$ cat src/rtl/mux_nx1_rr.sv
// mux_nx1_rr: N-to-1 channel multiplexer with a single-entry registered output.
// The grant comes either from a fixed select or from a round-robin search that
// starts at a rotating pointer. A word loads whenever the output register is
// empty or is being drained in the same cycle.
module mux_nx1_rr #(
    parameter int unsigned WIDTH = 8,
    parameter int unsigned N     = 4,
    parameter int unsigned SEL_W = 2
) (
    input  logic                 clk,
    input  logic                 rst,
    input  logic [N*WIDTH-1:0]   in_data,
    input  logic [N-1:0]         in_valid,
    output logic [N-1:0]         in_ready,
    input  logic                 mode,
    input  logic [SEL_W-1:0]     sel,
    output logic [WIDTH-1:0]     out_data,
    output logic [SEL_W-1:0]     out_chan,
    output logic                 out_valid,
    input  logic                 out_ready
);

    logic [WIDTH-1:0] data_q, data_d;
    logic [SEL_W-1:0] chan_q, chan_d;
    logic             valid_q, valid_d;
    logic [SEL_W-1:0] ptr_q, ptr_d;

    logic             rr_found;
    logic [SEL_W-1:0] rr_idx;
    logic             grant_ok;
    logic [SEL_W-1:0] grant_idx;
    logic             load_en;
    logic             xfer;
    logic [WIDTH-1:0] sel_data;
    logic [SEL_W-1:0] ptr_next;

    // Round-robin search: first valid channel at ptr, ptr+1, ... wrapping modulo N.
    always_comb begin
        int unsigned      c;
        logic [SEL_W-1:0] cidx;
        rr_found = 1'b0;
        rr_idx   = '0;
        c        = 0;
        cidx     = '0;
        for (int unsigned k = 0; k < N; k++) begin
            c = int'(ptr_q) + k;
            if (c >= N) begin
                c = c - N;
            end
            cidx = SEL_W'(c);
            if (!rr_found && in_valid[cidx]) begin
                rr_found = 1'b1;
                rr_idx   = cidx;
            end
        end
    end

    // Grant selection, per-channel ready, data mux and output register next state.
    always_comb begin
        grant_ok  = 1'b0;
        grant_idx = '0;
        if (mode) begin
            grant_ok  = rr_found;
            grant_idx = rr_idx;
        end else if ((int'(sel) < N) && in_valid[sel]) begin
            grant_ok  = 1'b1;
            grant_idx = sel;
        end

        load_en = !valid_q || out_ready;
        xfer    = grant_ok && load_en && !rst;

        in_ready = '0;
        sel_data = '0;
        for (int unsigned k = 0; k < N; k++) begin
            in_ready[k] = xfer && (grant_idx == SEL_W'(k));
            if (grant_idx == SEL_W'(k)) begin
                sel_data = in_data[k*WIDTH +: WIDTH];
            end
        end

        if (int'(grant_idx) + 1 >= N) begin
            ptr_next = '0;
        end else begin
            ptr_next = grant_idx + 1'b1;
        end

        data_d  = data_q;
        chan_d  = chan_q;
        valid_d = valid_q;
        ptr_d   = ptr_q;
        if (xfer) begin
            data_d  = sel_data;
            chan_d  = grant_idx;
            valid_d = 1'b1;
            if (mode) begin
                ptr_d = ptr_next;
            end
        end else if (valid_q && out_ready) begin
            valid_d = 1'b0;
        end
    end

    // Output register and round-robin pointer; reset discards any held word.
    always_ff @(posedge clk) begin
        if (rst) begin
            data_q  <= '0;
            chan_q  <= '0;
            valid_q <= 1'b0;
            ptr_q   <= '0;
        end else begin
            data_q  <= data_d;
            chan_q  <= chan_d;
            valid_q <= valid_d;
            ptr_q   <= ptr_d;
        end
    end

    assign out_data  = data_q;
    assign out_chan  = chan_q;
    assign out_valid = valid_q;

endmodule

$ cat config.mk
export PLATFORM = asap7
export DESIGN_NAME = mux_nx1_rr
export DESIGN_NICKNAME = d
export VERILOG_FILES = /design/src/rtl/mux_nx1_rr.sv
export SDC_FILE = /design/constraint.sdc
export NUM_CORES = 1
export LEC_CHECK = 0
export BUFFER_PORTS_ARGS = -buffer_cell BUFx2_ASAP7_75t_R
export CORE_UTILIZATION = 44
export CORNER = TC
export CTS_CLUSTER_DIAMETER = 30
export CTS_CLUSTER_SIZE = 14
export DETAILED_ROUTE_END_ITERATION = 12
export GPL_ROUTABILITY_DRIVEN = 0
export HOLD_SLACK_MARGIN = 10.0
export MAX_ROUTING_LAYER = M5
export PLACE_DENSITY = 0.78
export SETUP_SLACK_MARGIN = 15.0
export SYNTH_ARGS = -nofsm -noshare
export SYNTH_HDL_FRONTEND = slang
export SYNTH_SLANG_ARGS = --single-unit
$ cat constraint.sdc
# times in ps, capacitances in fF
create_clock -name clk -period 269 [get_ports clk]
set_input_delay 13.45 -clock clk [delete_from_list [all_inputs] [get_ports clk]]
set_output_delay 13.45 -clock clk [all_outputs]
set_load 1 [all_outputs]
==> run metrics, run 1 <==
CP required 256 ps; Worst Tran Pin Value 44.5 ps; max-capacitance violation count 0; Initial Util 46.3%; cts bufs inserted 3; Clock Sinks 13; mapped cell area 16.8 um^2; PnR worst setup slack -54.0 ps; leading post-synthesis cells by cell area DFFHQNx1 23%, AO21x1 14%, AND2x2 11%; HPWL Detailed 324 um; Setup TNS -408 ps; FF+latch count, synth 13; fin crit share 120%; r2r setup slk -27 ps; Layout area overhead 46.0%; Worst Skew 2.56 ps; CP Launch Point ptr_q[1]; Hold Violations, Final 0; CTS tree done; Final Max Slew Viols 0; total grt overflow 0; pre-CTS setup slack -22.3 ps; clock root buffer BUFx2; peak supply drop 2570 uV; H-tree depth 1; final WL 432 um; crit path capture in_ready[3]; initial drt markers 38; Setup Crit Path Kind register to output port; gate count after technology mapping 153; Synth top area share 22.6%; CP startpoint kind register; Min Hold Slack 12.0 ps; Die X 8.18 um; GRT Total Usage 10.4%; Netlist cell types 30; crit path max fanout 5; CP max stage delay 57 ps; CORE AREA 36.2 um^2; PwrDens 8900 nW/um^2; die area 66.8 um^2; vias per inst 6.11; first-pass GRT wire length 694 um; Post-DRT Antenna Nets 0; FF-to-FF Start ptr_q[1]; Total Power 0.218 mW; clk buf depth 2; Achievable Freq 3100 MHz; Max-slew headroom 86.1%; Syn Area/Cell 0.110 um^2; sequential share of the synthesized area 22.6%; First-pass DRT Iterations 2; IO buf count 56; RSZ-0062 raised after global routing true; fraction of layout cells with a size suffix above 1 56.8%; vias in the first global route 1653; n_diodes 0; minimum clock period 323 ps; largest net degree at the start of global routing 12; endpoint type of the worst setup path output port; number of fill cells in the layout 215; row count 22; wire per inst 1.58 um; Worst-path clk slew 26 ps; outcome finished, violations left; utilization after layout 67.6%; DRC violation count after routing 0; P_leak 22.1 nW; later-pin clock latency in the skew report 41 ps; IO Count 57; worst r2r path cells 9; Die Ht 8.18 um; Min-Delay Path Class primary input to register; Yosys warnings 1; syn_nets 195; # nets final 272; Worst EP arrival 310 ps; FF-to-FF End out_data[5]; Critical Path, Cell by Cell BUFx6f, BUFx3, OR3x1, AND3x1, AO221x2, BUFx6f, OR3x1, INVx1, BUFx3; Max stage delay cell, worst path DFFHQNx1; routed via count 1667; largest area contributor in the synthesized netlist DFFHQNx1; failing checks setup timing; Setup-failing EPs final 14
==> placed cells by master (no fill, tap or decap), drive strengths merged <==
cell / n
NOR2: 5
OR5: 1
NAND2: 10
NAND3: 1
OA211: 3
AO221: 9
AO21: 27
AOI211: 1
AND3: 14
OR2: 1
OAI21: 1
AND2: 23
OA21: 3
BUF: 85
AO32: 1
OA31: 1
AOI21: 2
INV: 21
AND4: 1
XNOR2: 1
DFFHQN: 13
OR3: 4
AO22: 1
==> repair_timing <==
action / 4_1_cts / 5_1_grt
cloned: 1 / 1
setup buffers: 8 / 2
hold buffers: 2 / 0
gates resized for setup: 13 / 2
setup endpoints to repair: 14 / 14
hold endpoints to repair: 2 / 0
pin swaps: 6 / 3
==> layer usage <==
metal | track usage (%) | share of wire [%] | routed length (um) | vias up
M4 | 0.867 | 7.2 | 31 | 33
M1 | - | - | - | 678
M6 | - | 0 | 0 | 0
M2 | 16.1 | 37 | 158 | 842
M5 | 3.77 | 6.3 | 27 | 0
M7 | - | 0 | 0 | -
M3 | 17.6 | 50 | 214 | 114
==> through the flow <==
stage / area (um^2) / std cells
after floorplan: 16.9 / 153
after detailed placement: 22.4 / 255
final: 24.5 / 273
after CTS: 24.1 / 270
after global placement: 22.4 / 255
after global routing: 24.5 / 273
==> cells in the mapped netlist (all sizes together) <==
cell type and number:
INV 21, DFFHQN 13, NAND2 10, OR2 1
BUF 10, XNOR2 1, AO21 27, OR5 1
AND4 1, AO32 1, AOI211 1, OA21 3
AO221 9, OA31 1, OR3 4, OA211 3
OAI21 1, NOR2 5, NAND3 1, AND3 14
AND2 22, AOI21 2, AO22 1
==> cells by family after synthesis <==
group,share of synthesized area [%]
compound gates,32.4
xor+xnor,1.04
buf+inv,11.8
flops,22.6
simple gates,32.1
==> final cells by class <==
cell class	instances	area [um^2]	share of cell area, %
clock buffer	4	0.292	1.19
inverter	21	0.962	3.93
sequential	13	3.79	15.5
timing repair buffer	81	6.82	27.9
multi-input combinational	110	11.3	46.3
tap	44	1.28	5.24
==> state kept, by name (all words and copies together), names as in the netlist <==
signal	count
out_valid	1
out_chan	2
out_data	8
ptr_q	2
==> critical path, delay by kind of cell, from the launching register on <==
kind,cells,cell delay [ps]
AND/OR/NAND/NOR,3,72
AO/OA/AOI/OAI,1,41
buffers and inverters,5,97
flip-flops,1,57
==> power breakdown <==
part	switching [mW]	total (mW)	internal [mW]
logic	0.0476	0.112	0.0644
registers	0.00269	0.0716	0.0689
clock network	0.0192	0.0343	0.0151
total	0.0695	0.218	0.148
==> worst min-delay path by stage <==
| stage | startpoint | end | slack [ps] | cells past startpoint |
|---|---|---|---|---|
| floorplan | rst | out_chan[0] | 9 | 1 |
| global placement | rst | out_chan[0] | 33 | 2 |
| detailed placement | rst | out_chan[0] | 33 | 2 |
| CTS | out_ready | out_valid | 12 | 4 |
| global route | out_ready | out_valid | 11 | 4 |
| finish | out_ready | out_valid | 12 | 4 |
No activity file was read; power rests on OpenSTA's default activity.
==> inputs of run 2 (changes only) <==
--- a/config.mk
+++ b/config.mk
@@ -14,7 +14,7 @@
 export GPL_ROUTABILITY_DRIVEN = 0
 export HOLD_SLACK_MARGIN = 10.0
 export MAX_ROUTING_LAYER = M5
-export PLACE_DENSITY = 0.78
+export PLACE_DENSITY = 0.9
 export SETUP_SLACK_MARGIN = 15.0
 export SYNTH_ARGS = -nofsm -noshare
 export SYNTH_HDL_FRONTEND = slang
==> constraint.sdc (replaced) <==
# times in ps, capacitances in fF
create_clock -name clk -period 280 [get_ports clk]
set_input_delay 14 -clock clk [delete_from_list [all_inputs] [get_ports clk]]
set_output_delay 14 -clock clk [all_outputs]
set_load 1 [all_outputs]
==> run 2 against run 1 <==
The flow still finishes with violations (setup timing). Combinational power shrank 9.8%. Sequential share of layout area is 0.49 points higher. Utilization shrank 2.1 points. Highest routed layer unchanged. Clock power about the same. Largest power group unchanged. Design area down 3.1%. Via count shrank 4.1%. Flip-flop and latch count is the same. Sequential power fell by 3.8%. Clock skew rose by 0.22 ps. Non-clock buffer count decreased by 5. Clock-buffer cell count stayed put.
==> run metrics, run 2 (synthesized netlist as in run 1, its figures left out) <==
Max stage delay cell, worst path DFFHQNx1 (unchanged); Critical Path, Cell by Cell BUFx6f, NOR2x2, AND3x1, BUFx3, OAI21x1, AO32x1, BUFx6f, OR3x1, INVx1, BUFx3 (was BUFx6f, BUFx3, OR3x1, AND3x1, AO221x2, BUFx6f, OR3x1, INVx1, BUFx3); pre-CTS setup slack -7.84 ps (was -22.3 ps); endpoint type of the worst setup path output port (unchanged); placed insts 254 (was 255); M2 WL 166 um (was 158 um); crit path buf inv count 5 (unchanged); die area 66.8 um^2 (unchanged); Die X 8.18 um (unchanged); vias in the first global route 1596 (was 1653); H-tree depth 1 (unchanged); sequential power share 33.7% (was 32.9%); HPWL Detailed 333 um (was 324 um); IO buf count 56 (unchanged); Final Max Slew Viols 0 (unchanged); Worst Skew 2.78 ps (was 2.56 ps); n_diodes 0 (unchanged); Die Ht 8.18 um (unchanged); wire per inst 1.63 um (was 1.58 um); P_leak 20.9 nW (was 22.1 nW); CP required 266 ps (was 256 ps); total grt overflow 0 (unchanged); PnR worst setup slack -40.2 ps (was -54.0 ps); peak supply drop 2860 uV (was 2570 uV); Layout area overhead 41.4% (was 46.0%); minimum clock period 320 ps; IO Count 57 (unchanged); Largest register FFs 8 (unchanged); commonest cells after routing, fill and taps aside 58 x BUFx2, 27 x AO21x1, 21 x AND2x2 (unchanged); CORE AREA 36.2 um^2 (unchanged); combinational share of power 49.5% (was 51.4%); routed wl M3 203 um (was 214 um); delay-heaviest family, CP buffers and inverters (unchanged); Hold Violations, Final 0 (unchanged); Net Sw Power 0.0665 mW (was 0.0695 mW); outcome finished, violations left (unchanged); CP startpoint kind register (unchanged); Worst-path clk slew 27 ps (was 26 ps); CTS tree done (unchanged); clk buf depth 2 (unchanged); largest net degree at the start of global routing 17 (was 12); fin crit share 114%; Clock Sinks 13 (unchanged); Achievable Freq 3120 MHz; commonest non-fill, non-tap cell in the layout BUFx2 (unchanged); internal power 0.138 mW (was 0.148 mW); Worst EP arrival 306 ps (was 310 ps); Initial Util 46.3% (unchanged); max-capacitance violation count 0 (unchanged); Max-slew headroom 85.6% (was 86.1%); utilization after layout 65.5% (was 67.6%); DRC violation count after routing 0 (unchanged); number of fill cells in the layout 192 (was 215); cts bufs inserted 3 (unchanged); Setup-failing EPs final 13 (was 14); Non-Filler Instances 267 (was 273); vias per inst 5.99 (was 6.11); routed wl M4 40 um (was 31 um); GRT Total Usage 10.7% (was 10.4%); final WL 435 um (was 432 um); Switching Share 32.5% (was 31.9%); later-pin clock latency in the skew report 43 ps (was 41 ps); Setup Crit Path Kind register to output port (unchanged); RSZ-0062 raised after global routing true (unchanged); clock root buffer BUFx2 (unchanged); fraction of layout cells with a size suffix above 1 55.6% (was 56.8%); initial drt markers 35 (was 38); Max Used Layer M5 (unchanged); Min Hold Slack 10.8 ps (was 12.0 ps); CP max stage delay 56 ps (was 57 ps); failing checks setup timing (unchanged); crit path max fanout 6 (was 5); PwrDens 8620 nW/um^2 (was 8900 nW/um^2); # nets final 266 (was 272); row count 22 (unchanged); routed via count 1598 (was 1667); first-pass GRT wire length 708 um (was 694 um); Worst Tran Pin Value 46.1 ps (was 44.5 ps); Post-DRT Antenna Nets 0 (unchanged); Clock power frac 16.8% (was 15.7%); First-pass DRT Iterations 4 (was 2); Min-Delay Path Class primary input to register (unchanged); Setup TNS -272 ps (was -408 ps)
run 2: changes by cell type in the layout (fill, tap and decap cells not counted):
cell,change
BUFx6f,-3
BUFx3,-2
AND2x4,-1
run 2: stage by stage:
stage	instance area, um^2	power, mW
finish	23.7	0.205
global route	23.7	0.211
CTS	23.6	0.203
detailed placement	22.3	0.163
global placement	22.3	0.161
floorplan	16.9	0.137
run 2: path summary, 6_finish.rpt:
check | startpoint | end | slack (ps) | depth (start not counted)
setup reg to reg | ptr_q[0] | ptr_q[1] | -29 | 11
hold / removal | out_ready | out_valid | 11 | 4
hold reg to reg | out_chan[0] | out_chan[0] | 59 | 1
setup / recovery | ptr_q[1] | in_ready[3] | -40 | 10
run 2: timing repair:
action                     in CTS  in global routing
resized for setup              13                  3
hold buffers                    2                  0
setup endpoints to repair      13                 13
setup buffers                   4                  1
pin swaps                       6                  3
cloned                          2                  0
hold endpoints to repair        2                  0
run 2: area by class of cell:
class / count / area [um^2] / area share (%)
Tap cell: 44 / 1.28 / 5.41
Multi-Input combinational cell: 109 / 11.2 / 47.2
Inverter: 21 / 0.962 / 4.05
Sequential cell: 13 / 3.79 / 16.0
Timing Repair Buffer: 76 / 6.21 / 26.2
Clock buffer: 4 / 0.292 / 1.23
run 2: worst min-delay path: cells and delay by family:
kind | cells | cell delay [ps]
buf+inv | 2 | 20
simple gates | 1 | 18
compound gates | 1 | 19
run 2: layer usage:
| metal | vias to the layer above | GRT usage, % |
|---|---|---|
| M1 | 665 | - |
| M2 | 804 | 18.1 |
| M3 | 99 | 16.4 |
| M4 | 30 | 2.41 |
| M5 | 0 | 3.18 |
| M6 | 0 | - |
| M7 | - | - |
run 2: power groups by stage:
stage,sequential [mW],clock [mW],combinational [mW]
2_1_floorplan,0.0711,0,0.0659
3_3_place_gp,0.0713,0,0.0901
3_5_place_dp,0.0715,0,0.0912
4_1_cts,0.0689,0.0346,0.0998
5_1_grt,0.0693,0.0362,0.106
6_report,0.0689,0.0345,0.101
==> inputs of run 3 (changes only) <==
--- a/config.mk
+++ b/config.mk
@@ -5,8 +5,9 @@
 export SDC_FILE = /design/constraint.sdc
 export NUM_CORES = 1
 export LEC_CHECK = 0
+export ABC_AREA = 1
 export BUFFER_PORTS_ARGS = -buffer_cell BUFx2_ASAP7_75t_R
-export CORE_UTILIZATION = 44
+export CORE_UTILIZATION = 49
 export CORNER = TC
 export CTS_CLUSTER_DIAMETER = 30
 export CTS_CLUSTER_SIZE = 14
@@ -14,7 +15,7 @@
 export GPL_ROUTABILITY_DRIVEN = 0
 export HOLD_SLACK_MARGIN = 10.0
 export MAX_ROUTING_LAYER = M5
-export PLACE_DENSITY = 0.9
+export PLACE_DENSITY = 0.91
 export SETUP_SLACK_MARGIN = 15.0
 export SYNTH_ARGS = -nofsm -noshare
 export SYNTH_HDL_FRONTEND = slang
==> run 3 against run 2 <==
The flow still finishes with violations (setup timing). Register-to-register slack got worse by 62 ps. Power rose by 50%. Critical path depth rose by 4. Sequential share of layout area fell by 5.8 points. Critical path type unchanged. Critical endpoint is now in_ready[2]. Highest routed layer unchanged.
==> run metrics, run 3 <==
outcome finished, violations left (unchanged); failing checks setup timing (unchanged); crit path max fanout 7 (was 6); Min-Delay Path Class primary input to register (unchanged); Post-DRT Antenna Nets 0 (unchanged); HPWL Detailed 489 um (was 333 um); PnR worst setup slack -94.9 ps (was -40.2 ps); Setup-failing EPs final 17 (was 13); largest net degree at the start of global routing 13 (was 17); later-pin clock latency in the skew report 44 ps (was 43 ps); fin crit share 134% (was 114%); CTS tree done (unchanged); CORE AREA 51.2 um^2 (was 36.2 um^2); Layout area overhead 40.9% (was 41.4%); Max-slew headroom 80.7% (was 85.6%); commonest non-fill, non-tap cell in the layout BUFx2 (unchanged); vias in the first global route 2287 (was 1596); n_diodes 0 (unchanged); P_leak 32.5 nW (was 20.9 nW); Post-synth top cells 34 x NAND2x1, 34 x NAND3x1, 30 x NOR2x1, 25 x INVx1, 18 x AOI21x1 (was 27 x AO21x1, 21 x AND2x2, 20 x INVx1, 14 x AND3x1, 13 x DFFHQNx1); Yosys warnings 1 (unchanged); FF+latch count, synth 13 (unchanged); fraction of layout cells with a size suffix above 1 45.7% (was 55.6%); max-capacitance violation count 0 (unchanged); routed via count 2309 (was 1598); placed cell areas 33.5 um^2 (was 22.3 um^2); PwrDens 8240 nW/um^2 (was 8620 nW/um^2); wire per inst 1.75 um (was 1.63 um); Finished Cell Area 37.4 um^2 (was 23.7 um^2); Syn Area/Cell 0.118 um^2 (was 0.110 um^2); largest area contributor in the synthesized netlist NAND3x1 (was DFFHQNx1); endpoint type of the worst setup path output port (unchanged); CP startpoint kind register (unchanged); Die X 9.36 um (was 8.18 um); die area 87.6 um^2 (was 66.8 um^2); final WL 656 um (was 435 um); Achievable Freq 2670 MHz (was 3120 MHz); # nets final 365 (was 266); H-tree depth 1 (unchanged); CP required 266 ps (about the same); r2r setup slk -90 ps (was -29 ps); mapped cell area 26.5 um^2 (was 16.8 um^2); IO buf count 56 (unchanged); cts bufs inserted 3 (unchanged); First-pass DRT Iterations 5 (was 4); Worst Tran Pin Value 61.7 ps (was 46.1 ps); peak supply drop 1970 uV (was 2860 uV); fraction of registers with async set/reset 0% (unchanged); Total Power 0.308 mW (was 0.205 mW); RSZ-0062 raised after global routing true (unchanged); row count 26 (was 22); GRT Total Usage 12.3% (was 10.7%); commonest cells after routing, fill and taps aside 60 x BUFx2, 34 x NAND3x1, 34 x BUFx3 (was 58 x BUFx2, 27 x AO21x1, 21 x AND2x2); Initial Util 51.9% (was 46.3%); first-pass GRT wire length 1.07 mm (was 708 um); total grt overflow 0 (unchanged); Worst Skew 5.47 ps (was 2.78 ps); Hold Violations, Final 0 (unchanged); vias per inst 6.17 (was 5.99); gate count after technology mapping 224 (was 153); Worst EP arrival 361 ps (was 306 ps); pre-CTS setup slack -50.5 ps (was -7.84 ps); Setup Crit Path Kind register to output port (unchanged); Clock Sinks 13 (unchanged); Die Ht 9.36 um (was 8.18 um); DRC violation count after routing 0 (unchanged); Synth top area share 20.5% (was 22.6%); Worst-path clk slew 29 ps (was 27 ps); Netlist cell types 25 (was 30); minimum clock period 375 ps (was 320 ps); clock root buffer BUFx2 (unchanged); initial drt markers 32 (was 35); IO Count 57 (unchanged); syn_nets 266 (was 195); Final Max Slew Viols 0 (unchanged); leading post-synthesis cells by cell area NAND3x1 21%, DFFHQNx1 14%, NAND2x1 11% (was DFFHQNx1 23%, AO21x1 14%, AND2x2 11%); Largest register FFs 8 (unchanged); clk buf depth 2 (unchanged); sequential share of the synthesized area 14.3% (was 22.6%); commonest register cell after synthesis DFFHQNx1 (unchanged)
==> run 3: worst paths after layout <==
| check | start | end | depth (start not counted) |
|---|---|---|---|
| worst min-delay path | in_data[20] | out_data[4] | 5 |
| worst min register to register | out_data[5] | out_data[5] | 2 |
| worst max-delay path | ptr_q[0] | in_ready[2] | 14 |
| worst max register to register | ptr_q[0] | out_data[3] | 15 |
==> run 3: logic make-up after synthesis <==
family	share of synthesized area (%)
AND/OR/NAND/NOR	52.3
AO/OA/AOI/OAI	20.3
buffers and inverters	11.9
flip-flops	14.3
XOR/XNOR	1.21
==> run 3: what timing repair did <==
action / CTS / global route
endpoints found under the hold margin: 3 / 0
pin swaps: 29 / 8
resized for setup: 27 / 2
hold buffers: 3 / 0
endpoints found under the setup margin: 17 / 17
setup buffers: 15 / 4
==> run 3: metal layers <==
layer / wire [um] / vias to the layer above / global-route usage (%)
M7: 0 / - / -
M6: 0 / 0 / -
M5: 46 / 0 / 5.04
M4: 52 / 36 / 1.08
M3: 340 / 157 / 20.2
M2: 217 / 1197 / 19.4
M1: - / 919 / -
==> run 3: cell type report <==
class | instances | area (um^2)
inverter | 26 | 1.24
sequential | 13 | 3.79
timing repair buffer | 108 | 10.4
fill | 221 | 13.8
multi-input combinational | 171 | 20.2
clock buffer | 4 | 0.292
tap | 52 | 1.52
==> run 3: stage by stage <==
stage | hold slack (ps) | cells | TNS [ps] | util [%]
final | 14.2 | 374 | -1234 | 73.0
after global routing | 13.5 | 374 | -1354 | 73.0
after CTS | 14.1 | 370 | -1024 | 72.2
after detailed placement | 44.8 | 348 | -683 | 65.5
after global placement | 44.0 | 348 | -590 | 65.5
after floorplan | 30.4 | 224 | -375 | -
==> run 3: where the power goes <==
part | switching (mW) | internal (mW) | leakage, nW | total, mW
Sequential | 0.00343 | 0.0622 | 2.93 | 0.0656
Combinational | 0.110 | 0.0978 | 29.3 | 0.208
Clock | 0.0197 | 0.0145 | 0.273 | 0.0342
Total | 0.133 | 0.175 | 32.5 | 0.308
==> run 3: critical path, stage by stage, from the launching register on <==
cell	delay [ps]
DFFHQNx1	65
BUFx6f	30
BUFx12f	21
NOR2x2	14
NOR2x2	19
NOR2x2	15
NOR2x1	19
NAND2x1	21
NAND2x1	14
AOI21x1	18
BUFx6f	23
BUFx6f	17
NAND2x2	9
NOR2x1	10
BUFx3	17
